### config.mk
export PLATFORM = asap7
export DESIGN_NAME = mult4_accum
export DESIGN_NICKNAME = d
export VERILOG_FILES = /design/src/rtl/mult4_accum.sv
export SDC_FILE = /design/constraint.sdc
export NUM_CORES = 1
export LEC_CHECK = 0
export BUFFER_PORTS_ARGS = -buffer_cell BUFx2_ASAP7_75t_R
export CORE_MARGIN = 0.5
export CORE_UTILIZATION = 50
export CORNER = TC
export CTS_BUF_LIST = BUFx2_ASAP7_75t_R
export CTS_CLUSTER_DIAMETER = 15
export DETAILED_ROUTE_END_ITERATION = 8
export PLACE_DENSITY_LB_ADDON = 0.3
export RECOVER_POWER = 25
export SETUP_SLACK_MARGIN = 10.0
export SLEW_MARGIN = 20
export SYNTH_ARGS = -nofsm -noshare
export SYNTH_HDL_FRONTEND = slang
export SYNTH_SLANG_ARGS = --single-unit
### constraint.sdc
# times in ps, capacitances in fF
create_clock -name clk -period 385 [get_ports clk]
set_clock_uncertainty 5 [all_clocks]
set_input_delay 77 -clock clk [delete_from_list [all_inputs] [get_ports clk]]
set_output_delay 77 -clock clk [all_outputs]
set_load 1 [all_outputs]
### src/rtl/mult4_accum.sv
// rtl/mult4_accum.sv - saturating accumulator for 4x4 multiplier products
// Collects up to MAX_TERMS products and presents the sum with valid/ready handshake.
module mult4_accum #(
  parameter int ACC_W     = 12,
  parameter int MAX_TERMS = 16
) (
  input  logic             clk,
  input  logic             rst_n,
  input  logic             clr,
  input  logic [7:0]       p_in,
  input  logic             in_valid,
  input  logic             in_last,
  output logic             in_ready,
  output logic [ACC_W-1:0] acc_out,
  output logic [7:0]       term_cnt,
  output logic             ovf,
  output logic             out_valid,
  input  logic             out_ready
);

  typedef enum logic [1:0] {IDLE, ACC, DONE} state_t;

  localparam logic [7:0] MAX_CNT = 8'(MAX_TERMS);

  state_t           state, state_nx;
  logic [ACC_W-1:0] acc_nx;
  logic [7:0]       cnt_nx;
  logic             ovf_nx;
  logic             accept;
  logic [ACC_W:0]   sum;
  logic [7:0]       cnt_inc;

  // Handshake outputs come from state alone, so no input reaches an output.
  assign in_ready  = (state != DONE);
  assign out_valid = (state == DONE);

  always_comb begin
    state_nx = state;
    acc_nx   = acc_out;
    cnt_nx   = term_cnt;
    ovf_nx   = ovf;
    accept   = in_valid && (state != DONE);
    sum      = {1'b0, acc_out} + {{(ACC_W-7){1'b0}}, p_in};
    cnt_inc  = term_cnt + 8'd1;
    case (state)
      IDLE: begin
        if (accept) begin
          acc_nx   = {{(ACC_W-8){1'b0}}, p_in};
          cnt_nx   = 8'd1;
          ovf_nx   = 1'b0;
          state_nx = (in_last || (MAX_CNT == 8'd1)) ? DONE : ACC;
        end
      end
      ACC: begin
        if (accept) begin
          // An all-ones accumulator stays all ones: any nonzero term overflows again.
          if (sum[ACC_W]) begin
            acc_nx = '1;
            ovf_nx = 1'b1;
          end else begin
            acc_nx = sum[ACC_W-1:0];
          end
          cnt_nx   = cnt_inc;
          state_nx = (in_last || (cnt_inc == MAX_CNT)) ? DONE : ACC;
        end
      end
      DONE: begin
        if (out_ready) begin
          state_nx = IDLE;
          acc_nx   = '0;
          cnt_nx   = 8'd0;
          ovf_nx   = 1'b0;
        end
      end
      default: begin
        state_nx = IDLE;
        acc_nx   = '0;
        cnt_nx   = 8'd0;
        ovf_nx   = 1'b0;
      end
    endcase
  end

  // Reset and clr share one path; clr wins over any accept or handshake.
  always_ff @(posedge clk) begin
    if (!rst_n || clr) begin
      state    <= IDLE;
      acc_out  <= '0;
      term_cnt <= 8'd0;
      ovf      <= 1'b0;
    end else begin
      state    <= state_nx;
      acc_out  <= acc_nx;
      term_cnt <= cnt_nx;
      ovf      <= ovf_nx;
    end
  end

endmodule

==> impl_summary.txt, run 1 <==
----------------------------------------------------
[Run status]
  Result of the run ... finished, final reports clean

[Synthesis]
  Synthesized instance count ... 198
  Number of different library cells in the post-synthesis netlist ... 30
  Share of synthesized registers carrying an async set or reset ... 0%
  Most used DFF post-synth ... DFFHQNx1
  Yosys warnings ... 1
  Register bit total from synthesis ... 23
  Share of the yosys chip area belonging to registers ... 28.6%
  Mean instance size in the synthesized netlist ... between 0.1 and 0.15 sq um
  Post-synthesis cell area ... 23.5 sq um
  Net count after synthesis ... 213

[Setup path]
  Required time at the worst-slack endpoint ... 434 ps
  Critical Path End Type ... register
  Reg2Reg Setup Slack ... 53 ps
  Worst-path fanout max ... 9
  Cell chain of the critical path ... INVx4 -> NAND2x1 -> FAx1 -> MAJx2 -> OA211x2 -> OA21x2 -> OR2x2 -> AO221x1 -> OA211x2
  Delay of the slowest cell on the worst path ... 73 ps
  Cell repeated most along the worst path ... OA211x2
  Cell depth of the worst flop-to-flop path ... 9
  Crit Reg-Reg Endpoint ... acc_out[3]$_SDFFE_PP0P_
  Nature of the critical path startpoint ... register
  Type of the worst setup path ... register to register
  R2r startpoint ... acc_out[0]$_SDFFE_PP0P_
  Arr. time, crit path ... roughly 380 ps
  Cell type of the slowest stage on the worst timing path ... DFFHQNx1

[Floorplanning]
  Number of rows in the core area ... 25
  I/O pin total ... 37
  Die Footprint ... 61.7 sq um
  Total core area ... roughly 46 sq um
  Chip Height ... 7.85 microns
  Initial cell density of the core ... around half
  Die X-Extent ... ~8 microns

[Routing]
  M3 wire length ... 211 microns
  Wire per inst ... 1.54 microns
  Length of the first detailed-routing pass in iterations ... 2
  WL M2 ... between 150 and 200 microns
  Total vias in the final route ... 1887
  Iteration-0 DRC Markers ... 70
  Drt drc ... 0
  Residual antenna-violating net count after detailed routing ... 0
  Sum of M4 wire segment lengths after detailed routing ... 35 microns
  Mean number of vias per cell ... 6.67
  Total wirelength of the detailed-routed design ... 437 microns

[Clock tree]
  Clock insertion delay at the later pin of the skew report ... 50 ps
  H-tree depth ... 1
  Buffer cell driving the clock tree root ... BUFx2
  TritonCTS clock tree ... done
  Post-CTS Hold Fix Bufs ... 0
  Number of cells upsized or downsized after cts ... 0
  Post-CTS Setup Repair Bufs ... 0
  TritonCTS Buffers ... 3
  Buffer depth of the longest clock path ... 2
  Clock transition at the registers of the reported paths ... 43 ps
  Clock Sinks ... 23

[Timing]
  Final worst path period share ... 86.2%
  Worst-Margin Slew ... 127 ps
  Final Setup Violations ... 0
  RSZ-0062 raised after global routing ... no
  Slew Limit Fails ... 0
  Count of endpoints failing hold in the final timing report ... 0
  Top achievable clock speed ... ~3.0 GHz
  Headroom to the max-slew limit ... roughly three fifths
  Setup TNS ... 0 ps
  Final worst path period need ... 332 ps

[Power]
  Switching power share of the total ... 29.0%
  Worst VDD drop ... 1.43 mV
  Internal power ... 101 uW
  Fraction of power consumed by the clock network ... 22.4%
  Logic pwr share ... 26.1%
  Power share of the sequential group ... between 50% and 60%
  Pwr per Cell Area ... 5170 mW/mm^2
  Overall power ... 142 uW
  Net switching power of the design ... around 41 uW
  Leakage power of the design ... 0.0250 uW

[Global route]
  Global-route wire length before repair ... between 700 and 800 microns
  Grt total ovfl ... 0
  Via count of the first global-routing pass ... 1736
  Pin count of the biggest net entering global routing ... 21
  Overall routing resource usage ... 9.34%

[Worst hold path]
  Path type of the worst min-delay path ... input pin to register
  Hold-critical path depth ... 3
  Hold wc startpoint ... out_ready
  Capture endpoint of the worst hold path ... state[1]$_SDFFE_PP0P_

[Placement]
  Buffers added on ports ... 36
  Post-detail-place hpwl ... 335 microns
  Final GP Congestion ... around 0.48
  Placed cell areas ... roughly 27 sq um

[Layout]
  Net count reported at finish ... 249
  Area delta synth->final ... 17.1%
  Fraction of layout instances using a drive strength above 1 ... ~46%
  Final-layout fill cell count ... 286
  Design area ... 27.5 sq um
  Ant diodes ... 0

[Flow run]
  Max-cap viol count ... 0

----------------------------------------------------
## power groups by stage
stage | combinational, uW | clock [uW] | sequential, uW
4_1_cts | 37.2 | 32.1 | 73.4
5_1_grt | 38.8 | 33.8 | 73.4
3_3_place_gp | 37.1 | 0 | 76.6
6_report | 37.1 | 31.8 | 73.3
3_5_place_dp | 37.1 | 0 | 76.7
2_1_floorplan | 29.7 | 0 | 76.5
## cells in the final DEF (no fill, tap or decap), drive strengths merged, types with 5 or more instances in the layout
| cell type | count |
|---|---|
| XOR2 | 5 |
| DFFHQN | 23 |
| BUF | 42 |
| OR2 | 6 |
| NAND2 | 8 |
| OA211 | 8 |
| INV | 31 |
| XNOR2 | 10 |
| AND2 | 17 |
| AND3 | 10 |
| AND4 | 6 |
| AO32 | 6 |
| OR3 | 13 |
| OA21 | 10 |
| AO21 | 14 |
## layer usage
metal | vias to the layer above | track usage [%] | part of all wire, %
M1 | 755 | - | -
M2 | 1005 | 23.3 | 41
M3 | 104 | 18.1 | 48
M4 | 23 | 1.61 | 8.0
M5 | 0 | 2.13 | 2.5
M6 | 0 | 0 | 0
M7 | - | 0 | 0
## how the worst max path moves through the flow
| stage | from | slack, ps | to |
|---|---|---|---|
| floorplan | acc_out[0]$_SDFFE_PP0P_ | 66 | acc_out[2]$_SDFFE_PP0P_ |
| CTS | acc_out[0]$_SDFFE_PP0P_ | 55 | acc_out[4]$_SDFFE_PP0P_ |
| global placement | p_in[0] | 36 | acc_out[3]$_SDFFE_PP0P_ |
| detailed placement | p_in[0] | 32 | acc_out[4]$_SDFFE_PP0P_ |
| finish | acc_out[0]$_SDFFE_PP0P_ | 53 | acc_out[3]$_SDFFE_PP0P_ |
| global route | acc_out[0]$_SDFFE_PP0P_ | 44 | acc_out[4]$_SDFFE_PP0P_ |
## layout make-up
type	count	area, sq um	share of cell area, %
Timing Repair Buffer	39	2.89	10.5
Tap cell	50	1.46	5.30
Inverter	30	1.37	4.98
Multi-Input combinational cell	137	14.8	53.8
Clock inverter	1	0.0583	0.212
Sequential cell	23	6.71	24.4
Clock buffer	3	0.219	0.795
## cells by family (layout without fill, tap and decap cells)
kind of cell               after synthesis  in the layout  synth area share (%)
and+or+nand+nor                         69             69                  26.7
AOI/OAI and AO/OA                       48             48                  23.0
buffers and inverters                   38             73                  8.44
DFF                                     23             23                  28.6
xor gates and xnor gates                15             15                  10.2
adders and majority gates                5              5                  3.10
## stage by stage
stage	setup slack [ps]	utilization, %	instances	hold WS [ps]
finish	53.1	59.9	283	50.7
global route	44.0	59.9	283	49.4
CTS	54.7	59.9	283	50.6
detailed placement	32.2	59.3	279	66.5
global placement	35.9	59.3	279	65.8
floorplan	66.0	-	198	62.6
## registers in the layout, indices dropped and copies added (netlist names)
name	count
acc_out	12
term_cnt	8
state	2
ovf	1
## synthesized netlist by cell type, types with 4 or more instances
master,number,area share (%)
XOR2x2,5,3.4
DFFHQNx1,23,29
NAND2x1,8,3.0
OR2x2,6,2.2
AND2x2,17,6.3
OR3x1,13,4.8
AND4x1,6,2.6
AND3x1,10,3.7
OA21x2,10,4.3
AO221x1,4,2.5
MAJx2,4,2.2
XNOR2x2,10,6.8
NOR2x1,4,1.5
BUFx2,8,2.5
INVx1,27,5.0
AO21x1,14,5.2
AO32x1,6,3.0
OA211x2,8,4.0
## critical path: cells and delay by family, from the launching register on
family	cells	cell delay (ps)
AOI/OAI and AO/OA	4	135
DFF	1	73
adders and majority gates	2	64
and+or+nand+nor	2	45
buffers and inverters	1	13
No activity file was read; power rests on OpenSTA's default activity.
==> run 2, diff against run 1 <==
--- a/config.mk
+++ b/config.mk
@@ -7,7 +7,7 @@
 export LEC_CHECK = 0
 export BUFFER_PORTS_ARGS = -buffer_cell BUFx2_ASAP7_75t_R
 export CORE_MARGIN = 0.5
-export CORE_UTILIZATION = 50
+export CORE_UTILIZATION = 55
 export CORNER = TC
 export CTS_BUF_LIST = BUFx2_ASAP7_75t_R
 export CTS_CLUSTER_DIAMETER = 15
==> run 2 against run 1 <==
Effect of this change:
- die area shrank 8.0%
- core utilization grew 5.7 points
- largest cell class unchanged
- largest power group unchanged
- non-clock buffer count grew 1
- critical endpoint is now acc_out[4]$_SDFFE_PP0P_
- count of clock-buffer cells in the layout is the same
==> impl_summary.txt, run 2 (synthesis gave the netlist of run 1 again) <==
----------------------------------------------------
[Run status]
  Result of the run ... finished, final reports clean

[Power]
  Pwr per Cell Area ... 5160 mW/mm^2 (-0.33%)
  Power share of the sequential group ... 51.6% (about the same)
  Switching power share of the total ... 28.7% (-0.30 points)
  Net switching power of the design ... 40.8 uW (-1.3%)
  Leakage power of the design ... 0.0251 uW (+0.41%)
  Fraction of power consumed by the clock network ... 21.9% (-0.5 points)
  Logic pwr share ... 26.5% (+0.4 points)
  Internal power ... 101 uW (+0.21%)
  Worst VDD drop ... 1.30 mV (-8.9%)

[Clock tree]
  TritonCTS Buffers ... 3 (unchanged)
  Post-CTS Setup Repair Bufs ... 0 (unchanged)
  Clock Sinks ... 23 (unchanged)
  H-tree depth ... 1 (unchanged)
  Clock insertion delay at the later pin of the skew report ... 50 ps (about the same)
  Post-CTS Hold Fix Bufs ... 0 (unchanged)
  Buffer cell driving the clock tree root ... BUFx2
  Buffer depth of the longest clock path ... 2 (unchanged)
  Number of cells upsized or downsized after cts ... 0 (unchanged)
  TritonCTS clock tree ... done
  Clock transition at the registers of the reported paths ... 39 ps (-4 ps)

[Setup path]
  Nature of the critical path startpoint ... register
  Worst-path fanout max ... 9 (unchanged)
  Delay of the slowest cell on the worst path ... 72 ps (about the same)
  Arr. time, crit path ... 377 ps (-4 ps)
  Cell depth of the worst flop-to-flop path ... 9 (unchanged)
  Critical Path End Type ... register
  Largest delay share family, worst path ... compound AO/OA/AOI/OAI gates
  Number of logic stages on the critical path including buffering ... 9 (unchanged)
  Count of buffer and inverter cells on the critical path ... 1 (unchanged)
  Cell chain of the critical path ... INVx4 -> NAND2x1 -> FAx1 -> MAJx2 -> OA211x2 -> OA21x2 -> OR2x2 -> AO221x1 -> OA211x2
  Type of the worst setup path ... register to register
  Cell type of the slowest stage on the worst timing path ... DFFHQNx1
  Required time at the worst-slack endpoint ... 433 ps (-2 ps)
  Cell repeated most along the worst path ... OA211x2

[Floorplanning]
  Initial cell density of the core ... 55.9% (+4.8 points)
  Die X-Extent ... 7.53 microns (-4.1%)
  I/O pin total ... 37 (unchanged)
  Number of rows in the core area ... 24 (-4.0%)
  Chip Height ... 7.53 microns (-4.1%)
  Die Footprint ... 56.8 sq um (-8.0%)
  Total core area ... 42.0 sq um (-8.6%)

[Timing]
  Headroom to the max-slew limit ... 73.3% (+13 points)
  Final worst path period share ... 85.6% (-0.66 points)
  Worst-Margin Slew ... 85.6 ps (-41.7 ps)
  Final worst path period need ... 329 ps (-2.52 ps)
  Top achievable clock speed ... 3.04 GHz (+0.77%)
  Setup TNS ... 0 ps (unchanged)
  Slew Limit Fails ... 0 (unchanged)
  Final Setup Violations ... 0 (unchanged)
  RSZ-0062 raised after global routing ... no
  Count of endpoints failing hold in the final timing report ... 0 (unchanged)

[Layout]
  Most frequent cells in the layout ... 39 x BUFx2, 28 x INVx1, 23 x DFFHQNx1, 17 x AND2x2, 14 x AO21x1
  Number of flip-flops under the largest register name ... 12 (unchanged)
  Most common library cell in the layout ignoring fill and taps ... BUFx2
  Biggest regs ... acc_out x12, term_cnt x8, state x2
  Top register by number of flip-flops ... acc_out
  Fraction of layout instances using a drive strength above 1 ... 46.2% (+0.23 points)
  Number of standard cells in the layout, taps in and fillers out ... 282 (-0.35%)
  Net count reported at finish ... 250 (+0.40%)
  Area delta synth->final ... 17.2%
  Ant diodes ... 0 (unchanged)

[Global route]
  Overall routing resource usage ... 9.71% (+0.38 points)
  Pin count of the biggest net entering global routing ... 21 (unchanged)
  Global-route wire length before repair ... 717 microns (-1.2%)
  Grt total ovfl ... 0 (unchanged)
  Via count of the first global-routing pass ... 1784 (+2.8%)

[Placement]
  Post-detail-place hpwl ... 333 microns (-0.54%)
  Total instance count after detailed placement ... 278 (-0.36%)
  Final GP Congestion ... 0.496 (+3.1%)
  Buffers added on ports ... 36 (unchanged)

[Routing]
  Drt drc ... 0 (unchanged)
  Total vias in the final route ... 1873 (-0.74%)
  Total wirelength of the detailed-routed design ... 434 microns (-0.69%)
  Residual antenna-violating net count after detailed routing ... 0 (unchanged)
  Length of the first detailed-routing pass in iterations ... 3 (+1)
  Iteration-0 DRC Markers ... 43 (-39%)
  Mean number of vias per cell ... 6.64 (-0.39%)
  Wire per inst ... 1.54 microns (-0.33%)

[Flow run]
  Max-cap viol count ... 0 (unchanged)

[Worst hold path]
  Path type of the worst min-delay path ... input pin to register
  Hold-critical path depth ... 3 (unchanged)

----------------------------------------------------
## run 2: layout make-up
cell class | instances | area, sq um
Clock buffer | 3 | 0.219
Clock inverter | 1 | 0.0583
Fill cell | 233 | 14.5
Inverter | 30 | 1.37
Multi-Input combinational cell | 137 | 14.8
Sequential cell | 23 | 6.71
Tap cell | 48 | 1.40
Timing Repair Buffer | 40 | 2.97
## run 2: final timing paths
kind	startpoint	end	slack [ps]
setup / recovery	acc_out[0]$_SDFFE_PP0P_	acc_out[4]$_SDFFE_PP0P_	56
hold / removal	out_ready	state[1]$_SDFFE_PP0P_	52
setup reg to reg	acc_out[0]$_SDFFE_PP0P_	acc_out[4]$_SDFFE_PP0P_	56
hold reg to reg	term_cnt[7]$_SDFFE_PP0P_	term_cnt[7]$_SDFFE_PP0P_	65
## run 2: metrics by stage
| step | total power [uW] | cell area, sq um | worst slack [ps] | hold slack, ps | utilization [%] |
|---|---|---|---|---|---|
| after floorplan | 106 | 23.5 | 66.0 | 62.6 | - |
| after global placement | 114 | 27.3 | 37.4 | 65.5 | 65.0 |
| after detailed placement | 114 | 27.3 | 34.6 | 65.8 | 65.0 |
| after CTS | 142 | 27.6 | 56.5 | 51.5 | 65.6 |
| after global routing | 145 | 27.5 | 49.0 | 50.7 | 65.6 |
| final | 142 | 27.5 | 55.6 | 52.1 | 65.6 |
## run 2: metal layers
metal  wire [microns]  part of all wire, %  track usage [%]
M2                173                   40             22.2
M3                214                   49             20.2
M4                 35                  8.1             1.98
M5                 11                  2.5             2.39
M6                  0                    0                0
M7                  0                    0                0
## run 2: power groups by stage
stage | sequential (uW) | combinational [uW] | clock [uW]
2_1_floorplan | 76.5 | 29.7 | 0
3_3_place_gp | 76.6 | 37.2 | 0
3_5_place_dp | 76.6 | 37.4 | 0
4_1_cts | 73.3 | 37.5 | 31.5
5_1_grt | 73.4 | 39.1 | 32.6
6_report | 73.3 | 37.6 | 31.1
## run 2: worst reg2reg max path: stages (launching register included)
cell and delay (ps):
DFFHQNx1 72, INVx4 13, NAND2x1 18, FAx1 27, MAJx2 37, OA211x2 36
OA21x2 37, OR2x2 28, AO221x1 27, OA211x2 35
==> run 3, diff against run 2 <==
--- a/config.mk
+++ b/config.mk
@@ -7,13 +7,14 @@
 export LEC_CHECK = 0
 export BUFFER_PORTS_ARGS = -buffer_cell BUFx2_ASAP7_75t_R
 export CORE_MARGIN = 0.5
-export CORE_UTILIZATION = 55
+export CORE_UTILIZATION = 25
 export CORNER = TC
 export CTS_BUF_LIST = BUFx2_ASAP7_75t_R
 export CTS_CLUSTER_DIAMETER = 15
 export DETAILED_ROUTE_END_ITERATION = 8
 export PLACE_DENSITY_LB_ADDON = 0.3
 export RECOVER_POWER = 25
+export REMOVE_ABC_BUFFERS = 1
 export SETUP_SLACK_MARGIN = 10.0
 export SLEW_MARGIN = 20
 export SYNTH_ARGS = -nofsm -noshare
==> constraint.sdc (replaced) <==
# times in ps, capacitances in fF
create_clock -name clk -period 385 [get_ports clk]
set_clock_uncertainty 5 [all_clocks]
set_input_delay 57.75 -clock clk [delete_from_list [all_inputs] [get_ports clk]]
set_output_delay 57.75 -clock clk [all_outputs]
set_load 1 [all_outputs]
==> run 3 against run 2 <==
Effect of this change:
- cell area grew 2.1%
- wire length grew 19%
- sequential power is essentially flat
- critical path type unchanged
- fmax shrank 1.5%
- critical path depth is the same
- count of clock-buffer cells in the layout grew 1
- largest cell class unchanged
- clock power grew 5%
==> impl_summary.txt, run 3 (synthesis gave the netlist of run 1 again) <==
----------------------------------------------------
[Clock tree]
  TritonCTS clock tree ... done
  Clock insertion delay at the later pin of the skew report ... 49 ps (about the same)
  Buffer cell driving the clock tree root ... BUFx2
  Post-CTS Hold Fix Bufs ... 0 (unchanged)
  TritonCTS Buffers ... 3 (unchanged)
  Clock Sinks ... 23 (unchanged)
  Buffer depth of the longest clock path ... 2 (unchanged)
  Post-CTS Setup Repair Bufs ... 0 (unchanged)
  Number of cells upsized or downsized after cts ... 0 (unchanged)
  Clock transition at the registers of the reported paths ... 40 ps (about the same)
  H-tree depth ... 1 (unchanged)

[Global route]
  Pin count of the biggest net entering global routing ... 21 (unchanged)
  Grt total ovfl ... 0 (unchanged)
  Via count of the first global-routing pass ... 1755 (-1.6%)
  Global-route wire length before repair ... 829 microns (+16%)
  Overall routing resource usage ... 5.69% (-4.0 points)

[Power]
  Logic pwr share ... 26.2% (-0.3 points)
  Switching power share of the total ... 28.5% (-0.19 points)
  Overall power ... 144 uW (+1.3%)
  Net switching power of the design ... 41.0 uW (+0.66%)
  Leakage power of the design ... 0.0250 uW (-0.34%)
  Fraction of power consumed by the clock network ... 22.8% (+0.9 points)
  Worst VDD drop ... 1.50 mV (+15%)
  Power share of the sequential group ... 50.9% (-0.7 points)
  Internal power ... 103 uW (+1.6%)
  Pwr per Cell Area ... 5120 mW/mm^2 (-0.71%)

[Layout]
  Ant diodes ... 0 (unchanged)
  Most frequent cells in the layout ... 40 x BUFx2, 28 x INVx1, 23 x DFFHQNx1, 17 x AND2x2, 14 x AO21x1
  Top register by number of flip-flops ... acc_out
  Number of standard cells in the layout, taps in and fillers out ... 303 (+7.4%)
  Number of flip-flops under the largest register name ... 12 (unchanged)
  Area delta synth->final ... 19.6%
  Most common library cell in the layout ignoring fill and taps ... BUFx2
  Final-layout fill cell count ... 435 (+87%)
  Net count reported at finish ... 249 (-0.40%)
  Fraction of layout instances using a drive strength above 1 ... 45.9% (-0.23 points)
  Biggest regs ... acc_out x12, term_cnt x8, state x2

[Routing]
  Mean number of vias per cell ... 6.36 (-4.2%)
  Drt drc ... 0 (unchanged)
  Total wirelength of the detailed-routed design ... 516 microns (+19%)
  Residual antenna-violating net count after detailed routing ... 0 (unchanged)
  Iteration-0 DRC Markers ... 35 (-19%)
  Length of the first detailed-routing pass in iterations ... 4 (+1)
  Total vias in the final route ... 1928 (+2.9%)
  Wire per inst ... 1.70 microns (+11%)

[Floorplanning]
  Number of rows in the core area ... 35 (+46%)
  Chip Height ... 10.7 microns (+42%)
  I/O pin total ... 37 (unchanged)
  Die Footprint ... 114 sq um (+100%)
  Die X-Extent ... 10.7 microns (+42%)
  Initial cell density of the core ... 25.9% (-30 points)
  Total core area ... 90.8 sq um (+120%)

[Placement]
  Total instance count after detailed placement ... 299 (+7.6%)
  Worst slack after detailed placement ... 51.1 ps (+16.5 ps)
  Final GP Congestion ... 0.538 (+8.6%)
  Buffers added on ports ... 36 (unchanged)
  Post-detail-place hpwl ... 388 microns (+17%)

[Timing]
  RSZ-0062 raised after global routing ... no
  Final worst path period share ... 86.9% (+1.3 points)
  Final Setup Violations ... 0 (unchanged)
  Top achievable clock speed ... 2.99 GHz (-1.5%)
  Count of endpoints failing hold in the final timing report ... 0 (unchanged)
  Slew Limit Fails ... 0 (unchanged)
  Final worst path period need ... 335 ps (+5.17 ps)
  Setup TNS ... 0 ps (unchanged)
  Slack of the critical path ... 50.4 ps (-5.17 ps)
  Headroom to the max-slew limit ... 61.8% (-11 points)
  Worst-Margin Slew ... 122 ps (+36.6 ps)

[Setup path]
  Cell chain of the critical path ... INVx4 -> NAND2x1 -> FAx1 -> MAJx2 -> OA211x2 -> OA21x2 -> OR2x2 -> AO221x1 -> OA211x2
  Worst-path fanout max ... 9 (unchanged)
  Crit Reg-Reg Endpoint ... acc_out[2]$_SDFFE_PP0P_
  Cell depth of the worst flop-to-flop path ... 9 (unchanged)
  Arr. time, crit path ... 381 ps (+4 ps)
  Required time at the worst-slack endpoint ... 431 ps (about the same)
  Largest delay share family, worst path ... compound AO/OA/AOI/OAI gates
  Cell repeated most along the worst path ... OA211x2
  Critical Path End Type ... register
  R2r startpoint ... acc_out[0]$_SDFFE_PP0P_
  Count of buffer and inverter cells on the critical path ... 1 (unchanged)
  Nature of the critical path startpoint ... register
  Reg2Reg Setup Slack ... 50 ps (-5 ps)
  Type of the worst setup path ... register to register
  Delay of the slowest cell on the worst path ... 72 ps (about the same)
  Cell type of the slowest stage on the worst timing path ... DFFHQNx1

[Worst hold path]
  Hold-critical path depth ... 3 (unchanged)
  Capture endpoint of the worst hold path ... state[1]$_SDFFE_PP0P_
  Hold wc startpoint ... out_ready
  Path type of the worst min-delay path ... input pin to register

[Flow run]
  Max-cap viol count ... 0 (unchanged)

[Run status]
  Result of the run ... finished, final reports clean

----------------------------------------------------
-- run 3: power by group through the flow --
stage / Sequential, uW / Combinational, uW / Clock (uW)
after floorplan: 76.9 / 27.9 / 0
after global placement: 76.6 / 37.7 / 0
after detailed placement: 76.6 / 37.6 / 0
after CTS: 73.3 / 37.8 / 34.0
after global routing: 73.4 / 39.5 / 35.2
final: 73.3 / 37.7 / 32.8
-- run 3: worst register-to-register path, stage delays in order (launching register included) --
cell	delay, ps
DFFHQNx1	72
INVx4	13
NAND2x1	18
FAx1	28
MAJx2	37
OA211x2	36
OA21x2	38
OR2x2	28
AO221x1	27
OA211x2	35
-- run 3: per-layer routing --
metal,track usage (%),up-vias,wire [microns]
M1,-,755,-
M2,14.2,1049,229
M3,10.6,105,234
M4,1.66,19,40
M5,1.24,0,11
M6,0,0,0
M7,0,-,0
-- run 3: layout make-up --
| type | count | area, sq um | area share [%] |
|---|---|---|---|
| Multi-Input combinational cell | 137 | 14.8 | 52.7 |
| Sequential cell | 23 | 6.71 | 23.9 |
| Timing Repair Buffer | 39 | 2.89 | 10.3 |
| Tap cell | 70 | 2.04 | 7.27 |
| Inverter | 30 | 1.37 | 4.88 |
| Clock buffer | 4 | 0.292 | 1.04 |
-- run 3: worst max-delay path by stage --
stage | from | end | slack, ps | depth (start not counted)
after detailed placement | p_in[0] | acc_out[2]$_SDFFE_PP0P_ | 51 | 9
after floorplan | state[1]$_SDFFE_PP0P_ | acc_out[11]$_SDFFE_PP0P_ | 40 | 7
after global routing | acc_out[0]$_SDFFE_PP0P_ | acc_out[2]$_SDFFE_PP0P_ | 41 | 9
after CTS | acc_out[0]$_SDFFE_PP0P_ | acc_out[2]$_SDFFE_PP0P_ | 50 | 9
after global placement | p_in[0] | acc_out[2]$_SDFFE_PP0P_ | 55 | 9
final | acc_out[0]$_SDFFE_PP0P_ | acc_out[2]$_SDFFE_PP0P_ | 50 | 9
-- run 3: metrics by stage --
stage                     hold WS, ps  utilization, %  cell area [sq um]
after floorplan                  62.1               -               22.9
after global placement           66.0            30.6               27.8
after detailed placement         65.6            30.6               27.8
after CTS                        29.3            31.0               28.1
after global routing             28.4            30.9               28.1
final                            31.1            30.9               28.1
